## src/rtl/ifft_pkg.sv

```systemverilog
// ifft_pkg: shared constants, stage geometry and twiddle ROM for the 8-point SDF inverse FFT.
package ifft_pkg;
  localparam int DBW = 8;
  localparam int TBW = 6;
  localparam int FFT_N = 8;
  localparam int FFT_LOG2N = 3;
  localparam int CBW = FFT_LOG2N;
  localparam int STAGE_D [3] = '{4, 2, 1};
  localparam int STAGE_LAT [3] = '{0, 4, 6};
  // Conjugate twiddle W8^-k in Q1.(tbw-2): 1, (c+jc), j, (-c+jc)
  function automatic int tw(input int k, input int tbw, input bit im);
    int one, c;
    one = 1 << (tbw - 2);
    c = (7071 * one + 5000) / 10000;
    return im ? (k == 0 ? 0 : k == 2 ? one : c) : (k == 0 ? one : k == 1 ? c : k == 2 ? 0 : -c);
  endfunction
endpackage

```

## src/rtl/ifft_sdf_stage.sv

```systemverilog
// ifft_sdf_stage: one radix-2 SDF stage with feedback delay D, halving butterfly and conjugate twiddle.
module ifft_sdf_stage import ifft_pkg::*; #(
  parameter int DBW = 8,
  parameter int TBW = 6,
  parameter int D = 4
) (
  input  logic               clk,
  input  logic               rst,
  input  logic               en,
  input  logic               vin,
  input  logic [CBW-1:0]     idx,
  input  logic [2*DBW-1:0]   x,
  output logic               vout,
  output logic [2*DBW-1:0]   y
);
  localparam int LD = $clog2(D);
  localparam int K = FFT_N / (2 * D);
  localparam int PW = DBW + TBW + 2;
  localparam logic signed [TBW-1:0] WR [4] = '{TBW'(tw(0, TBW, 1'b0)), TBW'(tw(1, TBW, 1'b0)),
                                               TBW'(tw(2, TBW, 1'b0)), TBW'(tw(3, TBW, 1'b0))};
  localparam logic signed [TBW-1:0] WI [4] = '{TBW'(tw(0, TBW, 1'b1)), TBW'(tw(1, TBW, 1'b1)),
                                               TBW'(tw(2, TBW, 1'b1)), TBW'(tw(3, TBW, 1'b1))};
  logic [2*DBW-1:0] dl [D];
  logic [2*DBW-1:0] head, push, sum, dif;
  logic signed [DBW:0] ar, ai, br, bi, sr, si, dr, di;
  logic signed [PW-1:0] wr, wi, pr, pi;
  logic [1:0] tk;
  logic bf;
  // Second half of each 2D block: butterfly against the delayed first half
  always_comb begin
    head = dl[D-1];
    bf = idx[LD];
    tk = 2'((idx & CBW'(D - 1)) * CBW'(K));
    ar = {head[DBW-1], head[DBW-1:0]};
    ai = {head[2*DBW-1], head[2*DBW-1:DBW]};
    br = {x[DBW-1], x[DBW-1:0]};
    bi = {x[2*DBW-1], x[2*DBW-1:DBW]};
    sr = ar + br;
    si = ai + bi;
    dr = ar - br;
    di = ai - bi;
    wr = PW'(WR[tk]);
    wi = PW'(WI[tk]);
    pr = PW'(dr) * wr - PW'(di) * wi;
    pi = PW'(dr) * wi + PW'(di) * wr;
    sum = {DBW'(si >>> 1), DBW'(sr >>> 1)};
    dif = tk[0] ? {DBW'(pi >>> (TBW - 1)), DBW'(pr >>> (TBW - 1))}
        : tk[1] ? {DBW'(dr >>> 1), DBW'((-di) >>> 1)}
        : {DBW'(di >>> 1), DBW'(dr >>> 1)};
    push = bf ? dif : x;
    y = bf ? sum : head;
  end
  always_ff @(posedge clk)
    if (en) begin
      dl[0] <= push;
      for (int i = 1; i < D; i++) dl[i] <= dl[i-1];
    end
  always_ff @(posedge clk)
    if (rst) vout <= 1'b0;
    else if (en && vin && idx == CBW'(D - 1)) vout <= 1'b1;
endmodule

```

## src/rtl/ifft_8.sv

```systemverilog
// ifft_8: 8-point streaming radix-2 SDF inverse FFT with built-in 1/N scaling.
// Define IFFT_REORDER_EN for natural-order output via a ping-pong buffer; otherwise bit-reversed order.
module ifft_8 import ifft_pkg::*; #(
  parameter int DBW = ifft_pkg::DBW,
  parameter int TBW = ifft_pkg::TBW
) (
  input  logic             clk,
  input  logic             rst,
  input  logic             clear,
  input  logic             in_valid,
  input  logic [2*DBW-1:0] din,
  output logic             dout_valid,
  output logic             dout_first,
  output logic [2*DBW-1:0] dout
);
  logic [CBW-1:0] cnt, i1, i2, i3, oi;
  logic en, srst, v1, v2, v3, ov;
  logic [2*DBW-1:0] y1, y2, y3, od;
  // Each stage sees the sample index of its own input stream
  always_comb begin
    en = in_valid & ~clear;
    srst = rst | clear;
    i1 = cnt - CBW'(STAGE_LAT[0]);
    i2 = cnt - CBW'(STAGE_LAT[1]);
    i3 = cnt - CBW'(STAGE_LAT[2]);
    oi = cnt + 1'b1;
  end
  ifft_sdf_stage #(.DBW(DBW), .TBW(TBW), .D(STAGE_D[0])) u_s1 (
    .clk(clk), .rst(srst), .en(en), .vin(1'b1), .idx(i1), .x(din), .vout(v1), .y(y1));
  ifft_sdf_stage #(.DBW(DBW), .TBW(TBW), .D(STAGE_D[1])) u_s2 (
    .clk(clk), .rst(srst), .en(en), .vin(v1), .idx(i2), .x(y1), .vout(v2), .y(y2));
  ifft_sdf_stage #(.DBW(DBW), .TBW(TBW), .D(STAGE_D[2])) u_s3 (
    .clk(clk), .rst(srst), .en(en), .vin(v2), .idx(i3), .x(y2), .vout(v3), .y(y3));
`ifdef IFFT_REORDER_EN
  logic [2*DBW-1:0] mem [2][FFT_N];
  logic [CBW-1:0] wa;
  logic bank, rv;
  // Fill one bank at bit-reversed address while the other drains in natural order
  always_comb begin
    wa = {oi[0], oi[1], oi[2]};
    ov = rv;
    od = mem[~bank][oi];
  end
  always_ff @(posedge clk)
    if (en && v3) mem[bank][wa] <= y3;
  always_ff @(posedge clk)
    if (srst) begin
      bank <= 1'b0;
      rv <= 1'b0;
    end else if (en && v3 && oi == CBW'(FFT_N - 1)) begin
      bank <= ~bank;
      rv <= 1'b1;
    end
`else
  always_comb begin
    ov = v3;
    od = y3;
  end
`endif
  always_ff @(posedge clk)
    if (srst) begin
      cnt <= '0;
      dout_valid <= 1'b0;
      dout_first <= 1'b0;
      dout <= '0;
    end else begin
      if (in_valid) cnt <= cnt + 1'b1;
      dout_valid <= in_valid && ov;
      dout_first <= in_valid && ov && oi == '0;
      if (in_valid) dout <= od;
    end
endmodule
```

## config.mk

```make
export PLATFORM = ihp-sg13g2
export DESIGN_NAME = ifft_8
export DESIGN_NICKNAME = d
export VERILOG_FILES = /design/src/rtl/ifft_pkg.sv /design/src/rtl/ifft_sdf_stage.sv /design/src/rtl/ifft_8.sv
export SDC_FILE = /design/constraint.sdc
export NUM_CORES = 1
export LEC_CHECK = 0
export ABC_AREA = 1
export BUFFER_PORTS_ARGS = -buffer_cell sg13g2_buf_4
export CAP_MARGIN = 20
export CORE_ASPECT_RATIO = 0.8
export CORE_MARGIN = 25
export CORE_UTILIZATION = 60
export CTS_CLUSTER_DIAMETER = 80
export DETAILED_ROUTE_END_ITERATION = 6
export PLACE_DENSITY = 0.83
export SLEW_MARGIN = 20
export SYNTH_ARGS = -nofsm -noshare
export SYNTH_HDL_FRONTEND = slang
export SYNTH_SLANG_ARGS = --single-unit
```

## constraint.sdc

```tcl
create_clock -name clk -period 5.68 [get_ports clk]
set_clock_uncertainty 0.1 [all_clocks]
set_input_delay 0.852 -clock clk [delete_from_list [all_inputs] [get_ports clk]]
set_output_delay 0.852 -clock clk [all_outputs]
set_load 0.005 [all_outputs]
```

## ihp-sg13g2_excerpts/config.mk

```make
# Excerpt of ihp-sg13g2/config.mk
# A value set with ?= is a default, which the design's own settings replace.
export DONT_USE_CELLS += \
sg13g2_lgcp_1 \
sg13g2_sighold \
sg13g2_slgcp_1 \
sg13g2_dfrbp_2
export CORE_MARGIN ?= 17.5
export PLACE_DENSITY ?= 0.65
export MIN_ROUTING_LAYER    ?= Metal2
export MAX_ROUTING_LAYER    ?= Metal5
```

## ihp-sg13g2_excerpts/tech.lef

```lef
# Excerpt of ihp-sg13g2/lef/sg13g2_tech.lef
LAYER Metal2
  TYPE ROUTING ;
  DIRECTION VERTICAL ;
  PITCH 0.48 ;
  WIDTH 0.20 ;
END Metal2
LAYER Metal3
  TYPE ROUTING ;
  DIRECTION HORIZONTAL ;
  PITCH 0.42 ;
  WIDTH 0.20 ;
END Metal3
LAYER Metal4
  TYPE ROUTING ;
  DIRECTION VERTICAL ;
  PITCH 0.48 ;
  WIDTH 0.20 ;
END Metal4
LAYER Metal5
  TYPE ROUTING ;
  DIRECTION HORIZONTAL ;
  PITCH 0.42 ;
  WIDTH 0.20 ;
END Metal5
# Excerpt of ihp-sg13g2/lef/sg13g2_stdcell.lef
SITE CoreSite
  CLASS CORE ;
  SIZE 0.48 BY 3.78 ;
END CoreSite
```

## ihp-sg13g2_excerpts/setRC.tcl

```tcl
# Excerpt of ihp-sg13g2/setRC.tcl
# Resistance in kohm and capacitance in pF, per um of wire. Final timing uses extracted values instead.
set_layer_rc -layer Metal2 -resistance 2.53519E-03 -capacitance 1.69121E-04
set_layer_rc -layer Metal3 -resistance 1.54329E-03 -capacitance 1.82832E-04
set_layer_rc -layer Metal4 -resistance 6.31424E-04 -capacitance 1.66454E-04
set_layer_rc -layer Metal5 -resistance 6.84051E-04 -capacitance 8.57431E-05
set_wire_rc -signal -resistance 2.07259E-03 -capacitance 1.73072E-04
set_wire_rc -clock -resistance 2.48603E-03 -capacitance 1.44812E-04
```

## ihp-sg13g2_excerpts/cells.lib

```liberty
/* An excerpt, not the whole library; the values are those that the flow read. It holds, for a
   selection of cell families, the type with the most instances after synthesis of run 1. Some cells
   of the worst setup path after layout of run 1 are included. Delay tables are given for some arcs
   of that path. Further tables are examples, with their first few index points only. Everything
   else is left out. */
/* ihp-sg13g2/lib/sg13g2_stdcell_typ_1p20V_25C.lib */
library (sg13g2_stdcell_typ_1p20V_25C) {
  delay_model : table_lookup;
  capacitive_load_unit (1,pf);
  leakage_power_unit : "1pW";
  time_unit : "1ns";
  voltage_unit : "1V";
  nom_temperature : 25;
  nom_voltage : 1.2;
  operating_conditions (sg13g2_stdcell_typ_1p20V_25C) {
    process : 1;
    temperature : 25;
    voltage : 1.2;
  }
  power_lut_template (POWER_7x7ds1) {
    variable_1 : input_transition_time;
    variable_2 : total_output_net_capacitance;
  }
  lu_table_template (TIMING_DELAY_7x7ds1) {
    variable_1 : input_net_transition;
    variable_2 : total_output_net_capacitance;
  }
  cell (sg13g2_a21oi_1) {
    area : 9.072;
    cell_leakage_power : 114.477;
    pin (Y) {
      direction : "output";
      function : "!((A1*A2)+B1)";
      max_capacitance : 0.3;
    }
    pin (A1) {
      direction : "input";
      capacitance : 0.00301392;
      rise_capacitance : 0.00298592;
      fall_capacitance : 0.00304192;
    }
    pin (A2) {
      direction : "input";
      capacitance : 0.00304949;
      rise_capacitance : 0.00309582;
      fall_capacitance : 0.00300316;
    }
    pin (B1) {
      direction : "input";
      capacitance : 0.00287829;
      rise_capacitance : 0.0029488;
      fall_capacitance : 0.00280779;
    }
  }
  cell (sg13g2_buf_4) {
    area : 14.5152;
    pin (X) {
      direction : "output";
      function : "A";
      max_capacitance : 1.2;
      timing () {
        related_pin : "A";
        timing_sense : positive_unate;
        timing_type : combinational;
        cell_rise (TIMING_DELAY_7x7ds1) {
          index_1 ("0.0186, 0.0966, 0.174, 0.3294, 0.6408, 1.263, 2.5074");
          index_2 ("0.001, 0.0936, 0.156, 0.2592, 0.432, 0.72, 1.2");
          values ( \
            "0.0708627, 0.146472, 0.190494, 0.262318, 0.382614, 0.582578, 0.915767", \
            "0.112562, 0.189354, 0.233147, 0.305124, 0.425221, 0.625319, 0.958699", \
            "0.142069, 0.221334, 0.264958, 0.336668, 0.456993, 0.657009, 0.989728", \
            "0.186016, 0.270647, 0.313167, 0.384914, 0.504516, 0.704125, 1.03711", \
            "0.250398, 0.343617, 0.387176, 0.458528, 0.576566, 0.774763, 1.10751", \
            "0.343592, 0.452729, 0.497676, 0.567669, 0.685707, 0.882699, 1.21466", \
            "0.476174, 0.609273, 0.659483, 0.731131, 0.84833, 1.04444, 1.3752" \
          );
        }
      }
    }
    pin (A) {
      direction : "input";
      capacitance : 0.00370215;
      rise_capacitance : 0.0038592;
      fall_capacitance : 0.00354511;
    }
  }
  cell (sg13g2_inv_1) {
    area : 5.4432;
    cell_leakage_power : 63.0032;
    pin (Y) {
      direction : "output";
      function : "!(A)";
      max_capacitance : 0.3;
    }
    pin (A) {
      direction : "input";
      capacitance : 0.00286745;
      rise_capacitance : 0.0029192;
      fall_capacitance : 0.00281571;
    }
  }
  cell (sg13g2_nand2_1) {
    area : 7.2576;
    cell_leakage_power : 81.2456;
    pin (Y) {
      direction : "output";
      function : "!(A*B)";
      max_capacitance : 0.3;
      internal_power () {
        related_pin : "B";
        rise_power (POWER_7x7ds1) {
          index_1 ("0.0186, 0.0966");
          index_2 ("0.001, 0.0234");
          values ( \
            "0.00191815, 0.00206323", \
            "0.00176814, 0.00192937" \
          );
        }
      }
    }
    pin (A) {
      direction : "input";
      capacitance : 0.00288593;
      rise_capacitance : 0.00292764;
      fall_capacitance : 0.00284422;
    }
    pin (B) {
      direction : "input";
      capacitance : 0.00297812;
      rise_capacitance : 0.00309603;
      fall_capacitance : 0.0028602;
    }
  }
  cell (sg13g2_nand2_2) {
    area : 10.8864;
    pin (Y) {
      direction : "output";
      function : "!(A*B)";
      max_capacitance : 0.6;
      timing () {
        related_pin : "A";
        timing_sense : negative_unate;
        timing_type : combinational;
        cell_fall (TIMING_DELAY_7x7ds1) {
          index_1 ("0.0186, 0.0966, 0.174, 0.3294, 0.6408, 1.263, 2.5074");
          index_2 ("0.001, 0.0468, 0.078, 0.1296, 0.216, 0.36, 0.6");
          values ( \
            "0.027759, 0.128487, 0.194985, 0.3049, 0.488909, 0.795165, 1.30555", \
            "0.0486642, 0.169885, 0.237191, 0.347275, 0.531201, 0.837848, 1.34838", \
            "0.0604594, 0.205843, 0.277278, 0.388975, 0.572965, 0.879277, 1.39052", \
            "0.0763355, 0.262417, 0.345925, 0.467489, 0.655471, 0.962134, 1.4726", \
            "0.099341, 0.346731, 0.452737, 0.598365, 0.809961, 1.12933, 1.64114", \
            "0.131764, 0.467953, 0.607116, 0.796369, 1.05556, 1.42464, 1.97195", \
            "0.178595, 0.631576, 0.82412, 1.07624, 1.41814, 1.88283, 2.53313" \
          );
        }
      }
    }
    pin (A) {
      direction : "input";
      capacitance : 0.00559162;
      rise_capacitance : 0.00568422;
      fall_capacitance : 0.00549903;
    }
    pin (B) {
      direction : "input";
      capacitance : 0.00571313;
      rise_capacitance : 0.00595231;
      fall_capacitance : 0.00547395;
    }
  }
  cell (sg13g2_nor2_1) {
    area : 7.2576;
    cell_leakage_power : 82.9235;
    pin (Y) {
      direction : "output";
      function : "!(A+B)";
      max_capacitance : 0.3;
      timing () {
        related_pin : "B";
        timing_sense : negative_unate;
        timing_type : combinational;
        cell_rise (TIMING_DELAY_7x7ds1) {
          index_1 ("0.0186, 0.0966, 0.174, 0.3294, 0.6408, 1.263, 2.5074");
          index_2 ("0.001, 0.0234, 0.039, 0.0648, 0.108, 0.18, 0.3");
          values ( \
            "0.0354437, 0.167884, 0.257977, 0.406183, 0.654438, 1.06774, 1.75696", \
            "0.0583183, 0.203188, 0.293381, 0.442158, 0.690831, 1.10461, 1.79402", \
            "0.0706742, 0.236449, 0.327929, 0.476635, 0.725244, 1.14, 1.82824", \
            "0.0875366, 0.294866, 0.395804, 0.54924, 0.798443, 1.21217, 1.90141", \
            "0.110238, 0.382659, 0.507416, 0.682432, 0.944948, 1.36212, 2.05097", \
            "0.139966, 0.503209, 0.664244, 0.885028, 1.19355, 1.64636, 2.34522", \
            "0.178398, 0.659607, 0.878351, 1.16965, 1.5666, 2.11326, 2.89652" \
          );
        }
      }
    }
    pin (A) {
      direction : "input";
      capacitance : 0.00304068;
      rise_capacitance : 0.00301218;
      fall_capacitance : 0.00306918;
    }
    pin (B) {
      direction : "input";
      capacitance : 0.00291906;
      rise_capacitance : 0.00299277;
      fall_capacitance : 0.00284534;
    }
  }
  cell (sg13g2_o21ai_1) {
    area : 9.072;
    cell_leakage_power : 126.64;
    pin (Y) {
      direction : "output";
      function : "!((A1+A2)*B1)";
      max_capacitance : 0.3;
    }
    pin (A1) {
      direction : "input";
      capacitance : 0.00337155;
      rise_capacitance : 0.00346418;
      fall_capacitance : 0.00327892;
    }
    pin (A2) {
      direction : "input";
      capacitance : 0.0033406;
      rise_capacitance : 0.00352754;
      fall_capacitance : 0.00315366;
    }
    pin (B1) {
      direction : "input";
      capacitance : 0.00320963;
      rise_capacitance : 0.00329962;
      fall_capacitance : 0.00311964;
    }
  }
}
```

# Word level (Yosys, flattened, before mapping)
# Memories as Yosys holds them, arrays and structs flattened.
# Index checks and enable logic that the tools add are counted.
# word_totals
ff_bits	24
ramBits	112
input_bits	20
output_inout_bits	18
wordCells	66
n_memories	3
# op_classes
addsub	19
multipliers	4
magnitude_cmp	1
n_eq_ne	2
muxes	17
bitwise_logic	4
reduce_logical	9
# memory_table
memory	words	word_bits	rd	rd_clocked_by_memory_dff	wr	line	text
u_s1.dl	4	16	4	0	4	ifft_sdf_stage.sv:23	logic [2*DBW-1:0] dl [D];
u_s2.dl	2	16	2	0	2	ifft_sdf_stage.sv:23	
u_s3.dl	1	16	1	0	1	ifft_sdf_stage.sv:23	
# ops
cell	count
two-way mux 16 bit	9
adder 8 x 8 -> 9 bit	6
subtractor 8 x 8 -> 9 bit	6
multiplier 9 x 6 -> 13 bit	4
binary-select mux 6 bit (select 2 bit)	2
two-way mux 6 bit	4
negator 9 bit	2
adder 13 bit	1
subtractor 13 bit	1
logical AND 1 bit	7
zero test 3 bit	2
subtractor 3 bit (second input constant)	2
adder 3 x 1 -> 3 bit (second input constant)	1
equality test 3 x 1 -> 1 bit (second input constant)	1
equality test 3 x 2 -> 1 bit (second input constant)	1
greater-or-equal comparator 3 bit (second input constant)	1
NOT 2 -> 3 bit	1
two-way mux 1 bit	2
AND 1 bit	1
NOT 1 bit	1
OR 1 bit	1

# Logic depth before layout (Yosys ltp)
# Gate-level depths: netlist of run 1.
# logic_depth
word_depth	8
depth_mapped	47

# Hierarchy
# From an unflattened synthesis of run 1, not the netlist that was laid out.
# hier_totals
cells_unflattened	2184
hier_area_um2	25429.2
# by_module_without_submodules
mod	instances	cells_per_inst	area_each_um2	seq_area_each_um2
ifft_sdf_stage at u_s1	1	1403	15769.9	3184.3
ifft_sdf_stage at u_s2	1	394	4791.4	1616.6
ifft_sdf_stage at u_s3	1	291	3234.9	832.8
ifft_8	1	96	1633.0	1028.8

# Worst setup path before layout of run 1
# No wires, ideal clock.
# synth_timing
path_kind	input -> register
from	input port din[1]
to	memory u_s1.dl[0][7] (netlist name)
setup_time_ns	0.118
t_arrival_ns	3.654
t_required_ns	5.462
path_slack_ns	1.809
stages	32
path_buffers	2
path_cell_list	buf_8 > xor2_1 > nor2_2 > o21ai_1 > o21ai_1 > nand2_2 > nand2_2 > nand2_2 > nand2_2 > nand2_2 > nand2_2 > xnor2_1 > buf_4 > inv_2 > nor2_1 > xor2_1 > xnor2_1 > xnor2_1 > xor2_1 > xnor2_1 > xnor2_1 > xnor2_1 > xnor2_1 > xnor2_1 > xnor2_1 > nand3_1 > nand2_2 > nand2_2 > nand2_2 > nand3_1 > nand2_2 > nand2_2
# synth_rtl
element	line	text
start, declared	ifft_8.sv:11	input logic [2*DBW-1:0] din,
end, declared	ifft_sdf_stage.sv:23	

# The excerpt's cells in the synthesized netlist of run 1
# synth_cells_by_type
cell	count	total_area_um2
nand2_1	362	2627.3
inv_1	269	1464.2
o21ai_1	220	1995.8
nor2_1	219	1589.4
a21oi_1	190	1723.7
nand2_2	68	740.3
buf_4	13	188.7
other types (31)	918	16042.2
all cells	2259	26371.6

# Worst setup path after layout of run 1, arc by arc
# With extracted wires. A load is pins plus wire; the timer also models wire resistance, so a delay can differ from the table's value at that load.
# layout_path_start
path_kind	input -> register
input_arrival_ns	0.8520
# layout_path_arcs
cell	arc	edge_in_out	wire_delay_in_ns	in_slew_ns	load_cap_pF	arc_delay_ns	out_arrival_ns
buf_4	A->X	rise->rise	0.0001	0.0001	0.0192	0.0757	0.9278
xor2_1	B->X	rise->rise	0.0002	0.0346	0.0134	0.1527	1.0807
nor2_2	B->Y	rise->fall	0.0001	0.1362	0.0081	0.0617	1.1425
o21ai_1	A2->Y	fall->rise	0.0001	0.0402	0.0089	0.1227	1.2653
o21ai_1	B1->Y	rise->fall	0.0001	0.1204	0.0126	0.1171	1.3825
nand2_2	A->Y	fall->rise	0.0001	0.0976	0.0071	0.0511	1.4337
nand2_2	A->Y	rise->fall	0.0001	0.0406	0.0124	0.0600	1.4938
nand2_2	A->Y	fall->rise	0.0001	0.0504	0.0167	0.0538	1.5478
nand2_2	A->Y	rise->fall	0.0004	0.0533	0.0137	0.0674	1.6156
xnor2_1	B->Y	fall->rise	0.0001	0.0559	0.0567	0.3885	2.0042
nand2_2	A->Y	rise->fall	0.0013	0.4852	0.0166	0.1614	2.1669
inv_1	A->Y	fall->rise	0.0001	0.1262	0.0069	0.0689	2.2359
[13 not listed]	-	-	-	-	-	-	-
nor2_1	B->Y	fall->rise	0.0000	0.0667	0.0113	0.1140	3.6023
inv_1	A->Y	rise->fall	0.0002	0.1163	0.0051	0.0579	3.6604
nand3_1	C->Y	fall->rise	0.0000	0.0386	0.0142	0.0790	3.7394
nand2_2	B->Y	rise->fall	0.0003	0.0791	0.0173	0.0909	3.8307
o21ai_1	A1->Y	fall->rise	0.0000	0.0732	0.0122	0.1662	3.9969
nand2_1	A->Y	rise->fall	0.0001	0.1541	0.0046	0.0833	4.0802
nand2_1	A->Y	fall->rise	0.0000	0.0602	0.0037	0.0429	4.1232
nand2_1	A->Y	rise->fall	0.0000	0.0370	0.0082	0.0673	4.1905
xnor2_1	B->Y	fall->fall	0.0001	0.0594	0.0048	0.1043	4.2949
nand2_1	A->Y	fall->rise	0.0000	0.0503	0.0033	0.0388	4.3338
nand2_1	A->Y	rise->fall	0.0000	0.0547	0.0060	0.0635	4.3973
nand2_1	A->Y	fall->rise	0.0001	0.0503	0.0048	0.0437	4.4411
# layout_path_end
t_arrival_ns	4.4411
t_required_ns	5.8262
path_slack_ns	1.3850

==> out/results.ini, run 1 <==
[outcome]
status = finished with violations
failed_checks = fanout limit

[timing]
tightest_slew_ns = 0.485
final_max_slew_viol_count = 0
slew_headroom_pct = 80.6
hold_violations = 0
period_needed_ns = 4.29
min_period_over_period_pct = 75.6
fmax_mhz = 233
drv_fanout = 1
rsz0062_at_grt = false
finalSetupTns_ns = 0
setup_viol = 0

[global_routing]
antenna_found_initial = 0
grt_pass1_vias = 14100
grt_max_degree = 17
grt_pass1_wl_um = 86500
grtUsageTotal_pct = 10.5
grt-ovfl-total = 0

[worst_hold_path]
hold_path_class = reg2reg
min_path_cells = 2
hp-start = u_s1.dl[2][8]$_DFFE_PP_

[setup_path]
cp_slowest_stage_delay_ns = 0.39
reg2reg_from = cnt[1]$_SDFFE_PP0P_
worstSetupStartpoint = din[1]
worstRegToRegCells = 32
crit_path_top_delay_cell = xnor2_1
arrival_ns = 4.44
r2r_end = u_s1.dl[0][14]$_DFFE_PP_
r2r_slack_ns = 1.53
crit_family = simple AND/OR/NAND/NOR gates
path_buf_inv = 4
cp_max_fo = 6
required_ns = 5.83
crit_type = in2reg
crit_cells = 37
crit_top_cell = nand2_2
endpoint_kind = flip-flop
setup.worst_path.start_class = input pin
critical_path.endpoint = u_s1.dl[0][6]$_DFFE_PP_

[detailed_routing]
wl_um = 53700
firstDrtPassIters = 5
route.detailed.drc = 0
postRouteAntennaNets = 0
wl_per_cell_um = 21.8
via_per_inst = 5.88
vias = 14500
drt_iter0_drc = 931

[floorplan]
n_tap_cell = 0
start_util_pct = 60.9
core_sq_mm = 0.0433
die_area_sq_mm = 0.0675
die_y_um = 238
rows = 49
num_io_pins = 38
fp.dieW_um = 284

[clocking]
postCtsHoldBufs = 0
clock_path_buffers = 3
tritoncts = done
cts.sinks = 136
cts_buffers = 49
cts.repair.resized = 0
htreeDepth = 5
cts_setup_buffers = 0
clkLatencyLatePin_ns = 0.37
clkTransAtPathRegs_ns = 0.03
cts_root_buf = buf_8

[power_and_ir_drop]
p_leak_nw = 1060
p_switching_w = 0.00262
p_total_w = 0.00638
p_per_area_mw_per_mm2 = 222
seqPwrFrac_pct = 25.2
p_int_w = 0.00376
ir_drop_uv = 6560
clockPowerShare_pct = 19.0
p_comb_share_pct = 55.8
netSwitchingFraction_pct = 41.1

[layout]
syn_to_final_growth_pct = 8.70
layout-drive-gt1-share_pct = 7.89
post-route-util_pct = 66.2
layout.nets = 2473
fill_cells = 2291
num_antenna_cells = 0

[synth]
syn_avg_cell_area_sq_um = 11.7
ys_ff_latch = 136
synth_area_sq_mm = 0.0264
syn-instance-count = 2259
yosysWarnings = 1
ys_seq_area_share_pct = 25.3
synth.distinct_cells = 38

[flow_run]
maxCapViolCount = 0

[placement]
dp_hpwl_um = 42900
port_buffers = 37
place_congestion = 0.497

worst min-delay path by stage:
stage | to
floorplan | dout_valid$_SDFF_PP0_
global placement | u_s1.dl[3][14]$_DFFE_PP_
detailed placement | u_s1.dl[3][8]$_DFFE_PP_
CTS | u_s2.dl[0][18]$_DFFE_PP_
global route | u_s2.dl[0][0]$_DFFE_PP_
finish | u_s1.dl[3][8]$_DFFE_PP_
metal layers:
layer,track usage [%],wire (um),vias to the layer above
Metal3,17.4,24800,491
Metal4,0.175,2640,4
Metal1,-,-,7534
Metal5,0,27,-
Metal2,25.3,26200,6441
layout make-up:
cell class                 instances  area [sq um]  share of cell area, %
tie                              136           987                   3.44
timing repair buffer             129          1200                   4.20
clock inverter                     8          43.5                  0.152
sequential                       136          6660                   23.2
inverter                         284          1590                   5.55
multi-input combinational       1717         16700                   58.2
clock buffer                      49          1500                   5.25
cell usage after synthesis:
library cell,instances,area share (%)
a21o_1,40,1.9
a21oi_1,190,6.5
a21oi_2,5,0.28
a221oi_1,9,0.50
a22oi_1,18,0.74
and2_1,22,0.76
and3_1,1,0.048
buf_1,74,2.0
buf_16,5,0.86
buf_2,13,0.45
buf_4,13,0.72
buf_8,15,1.3
dfrbpq_1,136,25
dlygate4sd2_1,1,0.055
inv_1,269,5.6
inv_2,12,0.33
inv_4,2,0.083
inv_8,1,0.069
mux2_1,24,1.7
nand2_1,362,10
nand2_2,68,2.8
nand2b_1,68,2.3
nand2b_2,5,0.28
nand3_1,125,4.3
nand3b_1,3,0.14
nand4_1,2,0.083
nor2_1,219,6.0
nor2_2,12,0.50
nor2b_1,32,1.1
nor2b_2,2,0.096
nor3_1,15,0.52
nor4_1,2,0.083
o21ai_1,220,7.6
or2_1,1,0.034
or2_2,1,0.041
tiehi,1,0.028
xnor2_1,185,10
xor2_1,86,4.7
cell usage in the layout (no fill, tap or decap):
cell	netlist	final
nand2_1	362	362
inv_1	269	277
o21ai_1	220	220
nor2_1	219	219
a21oi_1	190	190
xnor2_1	185	185
dfrbpq_1	136	136
tiehi	1	136
nand3_1	125	125
buf_1	74	92
xor2_1	86	86
nand2b_1	68	68
nand2_2	68	68
a21o_1	40	40
buf_4	13	37
buf_8	15	33
nor2b_1	32	32
mux2_1	24	24
and2_1	22	22
a22oi_1	18	18
buf_16	5	16
nor3_1	15	15
nor2_2	12	12
inv_2	12	12
a221oi_1	9	9
nand2b_2	5	5
a21oi_2	5	5
nand3b_1	3	3
inv_4	2	2
nor4_1	2	2
nor2b_2	2	2
nand4_1	2	2
inv_8	1	1
or2_2	1	1
and3_1	1	1
or2_1	1	1
cells by family (layout without fill, tap and decap cells):
| kind of cell | count (synthesis) | count (layout) | share of synthesized area [%] |
|---|---|---|---|
| XOR/XNOR | 271 | 271 | 14.9 |
| flip-flops | 136 | 136 | 25.3 |
| buffers and inverters | 405 | 470 | 11.5 |
| AND/OR/NAND/NOR | 940 | 940 | 29.1 |
| other | 1 | 136 | 0.0275 |
| AO/OA/AOI/OAI | 482 | 482 | 17.5 |
| multiplexers | 24 | 24 | 1.65 |
flip-flops by register name (all words and copies together) (netlist names):
signal and cells:
u_s2.vout 1, u_s1.dl 64, u_s3.vout 1, cnt 3, dout_valid 1, u_s3.dl 16
dout 16, u_s1.vout 1, dout_first 1, u_s2.dl 32
through the flow:
stage | std cells | cell area (sq um) | worst slack, ns | hold WS [ns]
6_report | 2459 | 28700 | 1.39 | 0.181
5_1_grt | 2459 | 28700 | 1.00 | 0.197
4_1_cts | 2459 | 28700 | 1.44 | 0.182
3_5_place_dp | 2402 | 27100 | 1.09 | 0.181
3_3_place_gp | 2402 | 27100 | 1.19 | 0.171
2_1_floorplan | 2394 | 27400 | 1.81 | 0.166
worst min-delay path, stage by stage, from the launching register on:
cell and delay [ns]:
dfrbpq_1 0.17, nand2_1 0.04, o21ai_1 0.04
power by group through the flow:
stage	combinational, W	clock (W)	sequential [W]
2_1_floorplan	0.00295	0	0.00158
5_1_grt	0.00395	0.00126	0.00162
3_3_place_gp	0.00332	0	0.00161
6_report	0.00356	0.00121	0.00161
3_5_place_dp	0.00346	0	0.00161
4_1_cts	0.00352	0.00122	0.00160
Note: power is estimated with default switching activity, not from simulation.
==> run 2, diff against run 1 <==
Clock period 5.68 ns to 4.1 ns, I/O delays scaled along.
==> run 2 against run 1 <==
Effect of this change:
- the flow still finishes with violations (fanout limit)
- global-route usage rose by 0.26 points
- power increased by 41%
- clock power rose by 39%
- sequential power increased by 38%
- critical path depth unchanged
- worst setup slack worse by 1.1 ns
- largest power group unchanged
==> out/results.ini, run 2 (synthesis gave the netlist of run 1 again) <==
[floorplan]
fp.dieW_um = 284  ; unchanged
die_y_um = 238  ; unchanged
start_util_pct = 60.9  ; unchanged
die_area_sq_mm = 0.0675  ; unchanged
n_tap_cell = 0  ; unchanged
rows = 49  ; unchanged
core_sq_mm = 0.0433  ; unchanged
num_io_pins = 38  ; unchanged

[clocking]
clkLatencyLatePin_ns = 0.38  ; about the same
cts_buffers = 49  ; unchanged
cts_root_buf = buf_8
clkTransAtPathRegs_ns = 0.03  ; about the same
clock_path_buffers = 3  ; unchanged
cts.repair.resized = 0  ; unchanged
htreeDepth = 5  ; unchanged
cts.sinks = 136  ; unchanged
tritoncts = done

[timing]
fmax_mhz = 259
finalSetupTns_ns = 0  ; unchanged
hold_violations = 0  ; unchanged
setup_viol = 0  ; unchanged
tightest_slew_ns = 0.470  ; -0.0151 ns
rsz0062_at_grt = true
drv_fanout = 1  ; unchanged
slew_headroom_pct = 81.3  ; +0.60 points
min_period_over_period_pct = 94.2
period_needed_ns = 3.86
final_max_slew_viol_count = 0  ; unchanged

[setup_path]
endpoint_kind = flip-flop
r2r_end = u_s1.dl[0][7]$_DFFE_PP_
required_ns = 4.26  ; -1.57 ns
critical_path.endpoint = u_s1.dl[0][7]$_DFFE_PP_
cp_slowest_stage_delay_ns = 0.19  ; -0.20 ns
setup.worst_path.start_class = input pin
cp_max_fo = 7  ; +1
worstSetupStartpoint = din[1]
arrival_ns = 4.02  ; -0.42 ns
crit_path_top_delay_cell = xnor2_1
crit_type = in2reg
crit_top_cell = nand2_2
r2r_slack_ns = 0.32  ; -1.21 ns
reg2reg_from = u_s1.dl[3][1]$_DFFE_PP_
worstRegToRegCells = 36  ; +13%

[placement]
port_buffers = 37  ; unchanged
place_congestion = 0.514  ; +3.3%
placed_area_sq_mm = 0.0275  ; +1.4%
dp_hpwl_um = 44200  ; +2.9%

[power_and_ir_drop]
p_per_area_mw_per_mm2 = 309  ; +39%
p_total_w = 0.00900  ; +41%
p_leak_nw = 1050  ; -1.3%
ir_drop_uv = 10700  ; +63%

[layout]
syn_to_final_growth_pct = 10.5
final_design_area_no_fill_sq_mm = 0.0291  ; +1.7%
post-route-util_pct = 67.3  ; +1.1 points
largest_reg_flops = 64  ; unchanged
num_antenna_cells = 0  ; unchanged
max_flop_register = u_s1.dl
layout_common_cells = nand2_1 (362), inv_1 (277), o21ai_1 (220)
layout-drive-gt1-share_pct = 8.01  ; +0.12 points
fill_cells = 2216  ; -3.3%
layout.nets = 2535  ; +2.5%
top_regs = u_s1.dl (64), u_s2.dl (32)
layout_commonest_cell = nand2_1

[detailed_routing]
postRouteAntennaNets = 0  ; unchanged
drt_iter0_drc = 1016  ; +9.1%
wl_um = 55200  ; +2.9%
firstDrtPassIters = 5  ; unchanged
vias = 14900  ; +2.9%
route.detailed.drc = 0  ; unchanged
wl_per_cell_um = 21.9  ; +0.40%
via_per_inst = 5.91  ; +0.35%

[flow_run]
maxCapViolCount = 0  ; unchanged

[global_routing]
grt-ovfl-total = 0  ; unchanged
antenna_found_initial = 0  ; unchanged
grt_pass1_vias = 14500  ; +2.7%
grt_pass1_wl_um = 88900  ; +2.8%
grt_max_degree = 17  ; unchanged
grtUsageTotal_pct = 10.8  ; +0.26 points

[outcome]
status = finished with violations
failed_checks = fanout limit

[worst_hold_path]
hold_path_class = reg2reg

## run 2: changes by cell type in the layout (fill, tap and decap cells not counted), sizes merged
cell	delta
buf	+62
## run 2: area by class of cell
cell class                      instances  area (sq um)  area share, %
Clock inverter                          8          43.5          0.149
Clock buffer                           49          1500           5.16
Timing Repair Buffer                  191          1680           5.78
Sequential cell                       136          6660           22.9
Tie cell                              136           987           3.39
Multi-Input combinational cell       1717         16700           57.2
Inverter                              284          1590           5.46
## run 2: worst max-delay path, delay by kind of cell
| family | cells | cell delay [ns] |
|---|---|---|
| buffers and inverters | 3 | 0.30 |
| AO/OA/AOI/OAI | 3 | 0.33 |
| XOR/XNOR | 3 | 0.52 |
| AND/OR/NAND/NOR | 28 | 2.26 |
## run 2: power by group
group | internal [W] | switching [W]
Combinational | 0.00205 | 0.00304
Sequential | 0.00212 | 0.000103
Clock | 0.00116 | 0.000522
Total | 0.00534 | 0.00367
## run 2: timing repair
| item | CTS | global route |
|---|---|---|
| setup buffers | 0 | 11 |
| hold buffers | 0 | 0 |
| setup endpoints to repair | 0 | 12 |
## run 2: per-stage QoR
step | setup slack (ns) | std cells | hold slack, ns
floorplan | 0.466 | 2394 | 0.166
global placement | 0.0522 | 2453 | 0.174
detailed placement | -0.111 | 2453 | 0.183
CTS | 0.263 | 2510 | 0.189
global route | -0.0655 | 2521 | 0.197
finish | 0.237 | 2521 | 0.179
## run 2: worst min-delay path by stage
| stage | from | depth (start not counted) | to | slack, ns |
|---|---|---|---|---|
| CTS | u_s2.dl[0][14]$_DFFE_PP_ | 2 | u_s2.dl[0][30]$_DFFE_PP_ | 0.19 |
| global route | u_s1.dl[2][14]$_DFFE_PP_ | 2 | u_s1.dl[3][14]$_DFFE_PP_ | 0.20 |
| global placement | u_s2.dl[0][8]$_DFFE_PP_ | 2 | u_s2.dl[0][24]$_DFFE_PP_ | 0.17 |
| floorplan | u_s3.vout$_SDFFE_PP0P_ | 2 | dout_valid$_SDFF_PP0_ | 0.17 |
| detailed placement | u_s2.dl[0][12]$_DFFE_PP_ | 2 | u_s2.dl[0][12]$_DFFE_PP_ | 0.18 |
| finish | u_s1.dl[2][14]$_DFFE_PP_ | 2 | u_s1.dl[3][14]$_DFFE_PP_ | 0.18 |
## run 2: per-layer routing
layer / up-vias / routed length [um] / GRT usage, %
Metal5: - / 133 / 0
Metal1: 7651 / - / -
Metal4: 22 / 3190 / 0.310
Metal3: 606 / 25200 / 17.7
Metal2: 6608 / 26800 / 25.9
==> run 3, diff against run 2 <==
Settings changed: CORE_UTILIZATION 60 to 59, HOLD_SLACK_MARGIN set to 0.1, PLACE_DENSITY 0.83 to 0.85.
Clock period 4.1 ns to 3.1 ns, I/O delays scaled along.
==> run 3 against run 2 <==
Effect of this change:
- global-route usage is 6.2 points higher
- first-iteration DRC count grew to 3.7 times the previous value
- die area is 1.4% higher
- sequential power is 34% higher
- sequential share of layout area is 4.9 points lower
- clock power is 40% higher
- critical path type is now reg2reg
- final cell count is 35% higher
- the flow finishes with violations (DRC, fanout limit, setup timing)
- via count is 60% higher
- highest routed layer unchanged
==> out/results.ini, run 3 (synthesis gave the netlist of run 1 again) <==
[power_and_ir_drop]
p_per_area_mw_per_mm2 = 446  ; +44%
p_total_w = 0.0165  ; +83%
ir_drop_uv = 68600  ; +540%
p_leak_nw = 783  ; -25%

[floorplan]
n_tap_cell = 0  ; unchanged
start_util_pct = 60.4  ; -0.50 points
fp.dieW_um = 286  ; +0.70%
die_y_um = 239  ; +0.67%
die_area_sq_mm = 0.0685  ; +1.4%
core_sq_mm = 0.0437  ; +0.82%
rows = 49  ; unchanged
num_io_pins = 38  ; unchanged

[layout]
fill_cells = 1290  ; -42%
syn_to_final_growth_pct = 40.4
layout_commonest_cell = buf_1
multi_input_area_sq_mm = 0.0176  ; +5.3%
max_flop_register = u_s1.dl
largest_reg_flops = 64  ; unchanged
num_antenna_cells = 0  ; unchanged
layout.nets = 3427  ; +35%
top_regs = u_s1.dl (64), u_s2.dl (32)
layout-drive-gt1-share_pct = 16.8  ; +8.7 points
final-seq-area_sq_mm = 0.00667  ; about the same
layout_common_cells = buf_1 (919), nand2_1 (259), inv_1 (246)
post-route-util_pct = 84.8  ; +18 points
final_design_area_no_fill_sq_mm = 0.0370  ; +27%

[global_routing]
grtUsageTotal_pct = 17.0  ; +6.2 points
grt-ovfl-total = 0  ; unchanged
busiest_layer = Metal2
grt_util_metal4_pct = 7.01  ; +6.7 points
grtUsagemetal3_pct = 21.6  ; +3.9 points
grt_pass1_vias = 19700  ; +36%
grt_max_degree = 17  ; unchanged
antenna_found_initial = 0  ; unchanged
use_metal2_pct = 42.1  ; +16 points
grt_pass1_wl_um = 138000  ; +55%

[setup_path]
arrival_ns = 4.86  ; +0.84 ns
cp_slowest_stage_delay_ns = 0.28  ; +0.09 ns
r2r_end = u_s1.dl[0][15]$_DFFE_PP_
setup.worst_path.start_class = flip-flop
crit_top_cell = nand2_2
path_buf_inv = 10  ; +7
cp_max_fo = 6  ; -1
worstRegToRegCells = 39  ; +8.3%
endpoint_kind = flip-flop
required_ns = 3.28  ; -0.98 ns
crit_family = simple AND/OR/NAND/NOR gates
reg2reg_from = u_s1.dl[3][9]$_DFFE_PP_
crit_path_top_delay_cell = xnor2_1
crit_type = reg2reg
r2r_slack_ns = -1.58  ; -1.90 ns

[placement]
dp_hpwl_um = 51600  ; +17%
placed_area_sq_mm = 0.0321  ; +17%
dp_slack_ns = -0.945  ; -0.835 ns
port_buffers = 37  ; unchanged
place_congestion = 0.561  ; +9.2%

[detailed_routing]
postRouteAntennaNets = 0  ; unchanged
via_per_inst = 6.98  ; +18%
wl_um = 110000  ; +100%
firstDrtPassIters = 7  ; +2
wl_per_cell_um = 32.3  ; +48%
drt_iter0_drc = 3727  ; +270%
vias = 23800  ; +60%
route.detailed.drc = 8  ; +8

[flow_run]
maxCapViolCount = 0  ; unchanged

[clocking]
cts_root_buf = buf_8
cts.sinks = 136  ; unchanged
postCtsHoldBufs = 0  ; unchanged
clock_path_buffers = 3  ; unchanged
clkLatencyLatePin_ns = 0.40  ; +0.02 ns
cts_buffers = 49  ; unchanged
htreeDepth = 5  ; unchanged
clkTransAtPathRegs_ns = 0.03  ; about the same
tritoncts = done

[timing]
fmax_mhz = 214
drv_fanout = 1  ; unchanged
rsz0062_at_grt = true
timing.final.ws_setup_ns = -1.58  ; -1.82 ns
slew_headroom_pct = 84.6  ; +3.3 points
min_period_over_period_pct = 151
hold_ws_ns = 0.170  ; -0.00920 ns
hold_violations = 0  ; unchanged
final_max_slew_viol_count = 0  ; unchanged
tightest_slew_ns = 0.387  ; -0.0831 ns
period_needed_ns = 4.68
setup_viol = 52  ; +52

[worst_hold_path]
hold_path_class = in2reg
min_path_cells = 2  ; unchanged
holdPathEnd = cnt[1]$_SDFFE_PP0P_
hp-start = in_valid

[outcome]
status = finished with violations
failed_checks = DRC, fanout limit, setup timing

run 3: cell types whose count changed in the layout (fill, tap and decap cells not counted), sizes merged:
cell,change
buf,+892
run 3: worst max-delay path by stage:
stage,cells past startpoint,start,end
after floorplan,33,din[10],u_s1.dl[0][7]$_DFFE_PP_
after global placement,37,din[1],u_s1.dl[0][15]$_DFFE_PP_
after detailed placement,36,din[1],u_s1.dl[0][15]$_DFFE_PP_
after CTS,35,u_s1.dl[3][1]$_DFFE_PP_,u_s1.dl[0][4]$_DFFE_PP_
after global routing,39,u_s1.dl[3][8]$_DFFE_PP_,u_s1.dl[0][15]$_DFFE_PP_
final,39,u_s1.dl[3][9]$_DFFE_PP_,u_s1.dl[0][15]$_DFFE_PP_
run 3: layout make-up:
cell class / instances / area share [%]
Tie cell: 136 / 2.67
Multi-Input combinational cell: 1717 / 47.4
Clock inverter: 8 / 0.118
Timing Repair Buffer: 1083 / 23.2
Clock buffer: 49 / 4.06
Sequential cell: 136 / 18.0
Inverter: 284 / 4.56
run 3: layer usage:
layer   vias up  share of wire [%]  wire [um]
Metal5        -                1.9       2130
Metal2    10200                 37      40700
Metal1     9443                  -          -
Metal3     3650                 32      35400
Metal4      496                 29      32200
run 3: power breakdown:
part,total (W),internal [W],switching [W]
Clock,0.00235,0.00154,0.000804
Combinational,0.0112,0.00453,0.00666
Sequential,0.00298,0.00280,0.000175
run 3: stage by stage:
stage / TNS [ns] / cells
after floorplan: -2.72 / 2394
after global placement: -14.37 / 3060
after detailed placement: -21.17 / 3060
after CTS: -8.22 / 3327
after global routing: -37.54 / 3413
final: -32.11 / 3413
run 3: timing repair:
item / 4_1_cts / 5_1_grt
cloned: 0 / 0
gates resized for setup: 119 / 198
setup endpoints to repair: 42 / 52
pin swaps: 175 / 239
setup buffers: 226 / 144
hold endpoints to repair: 0 / 0
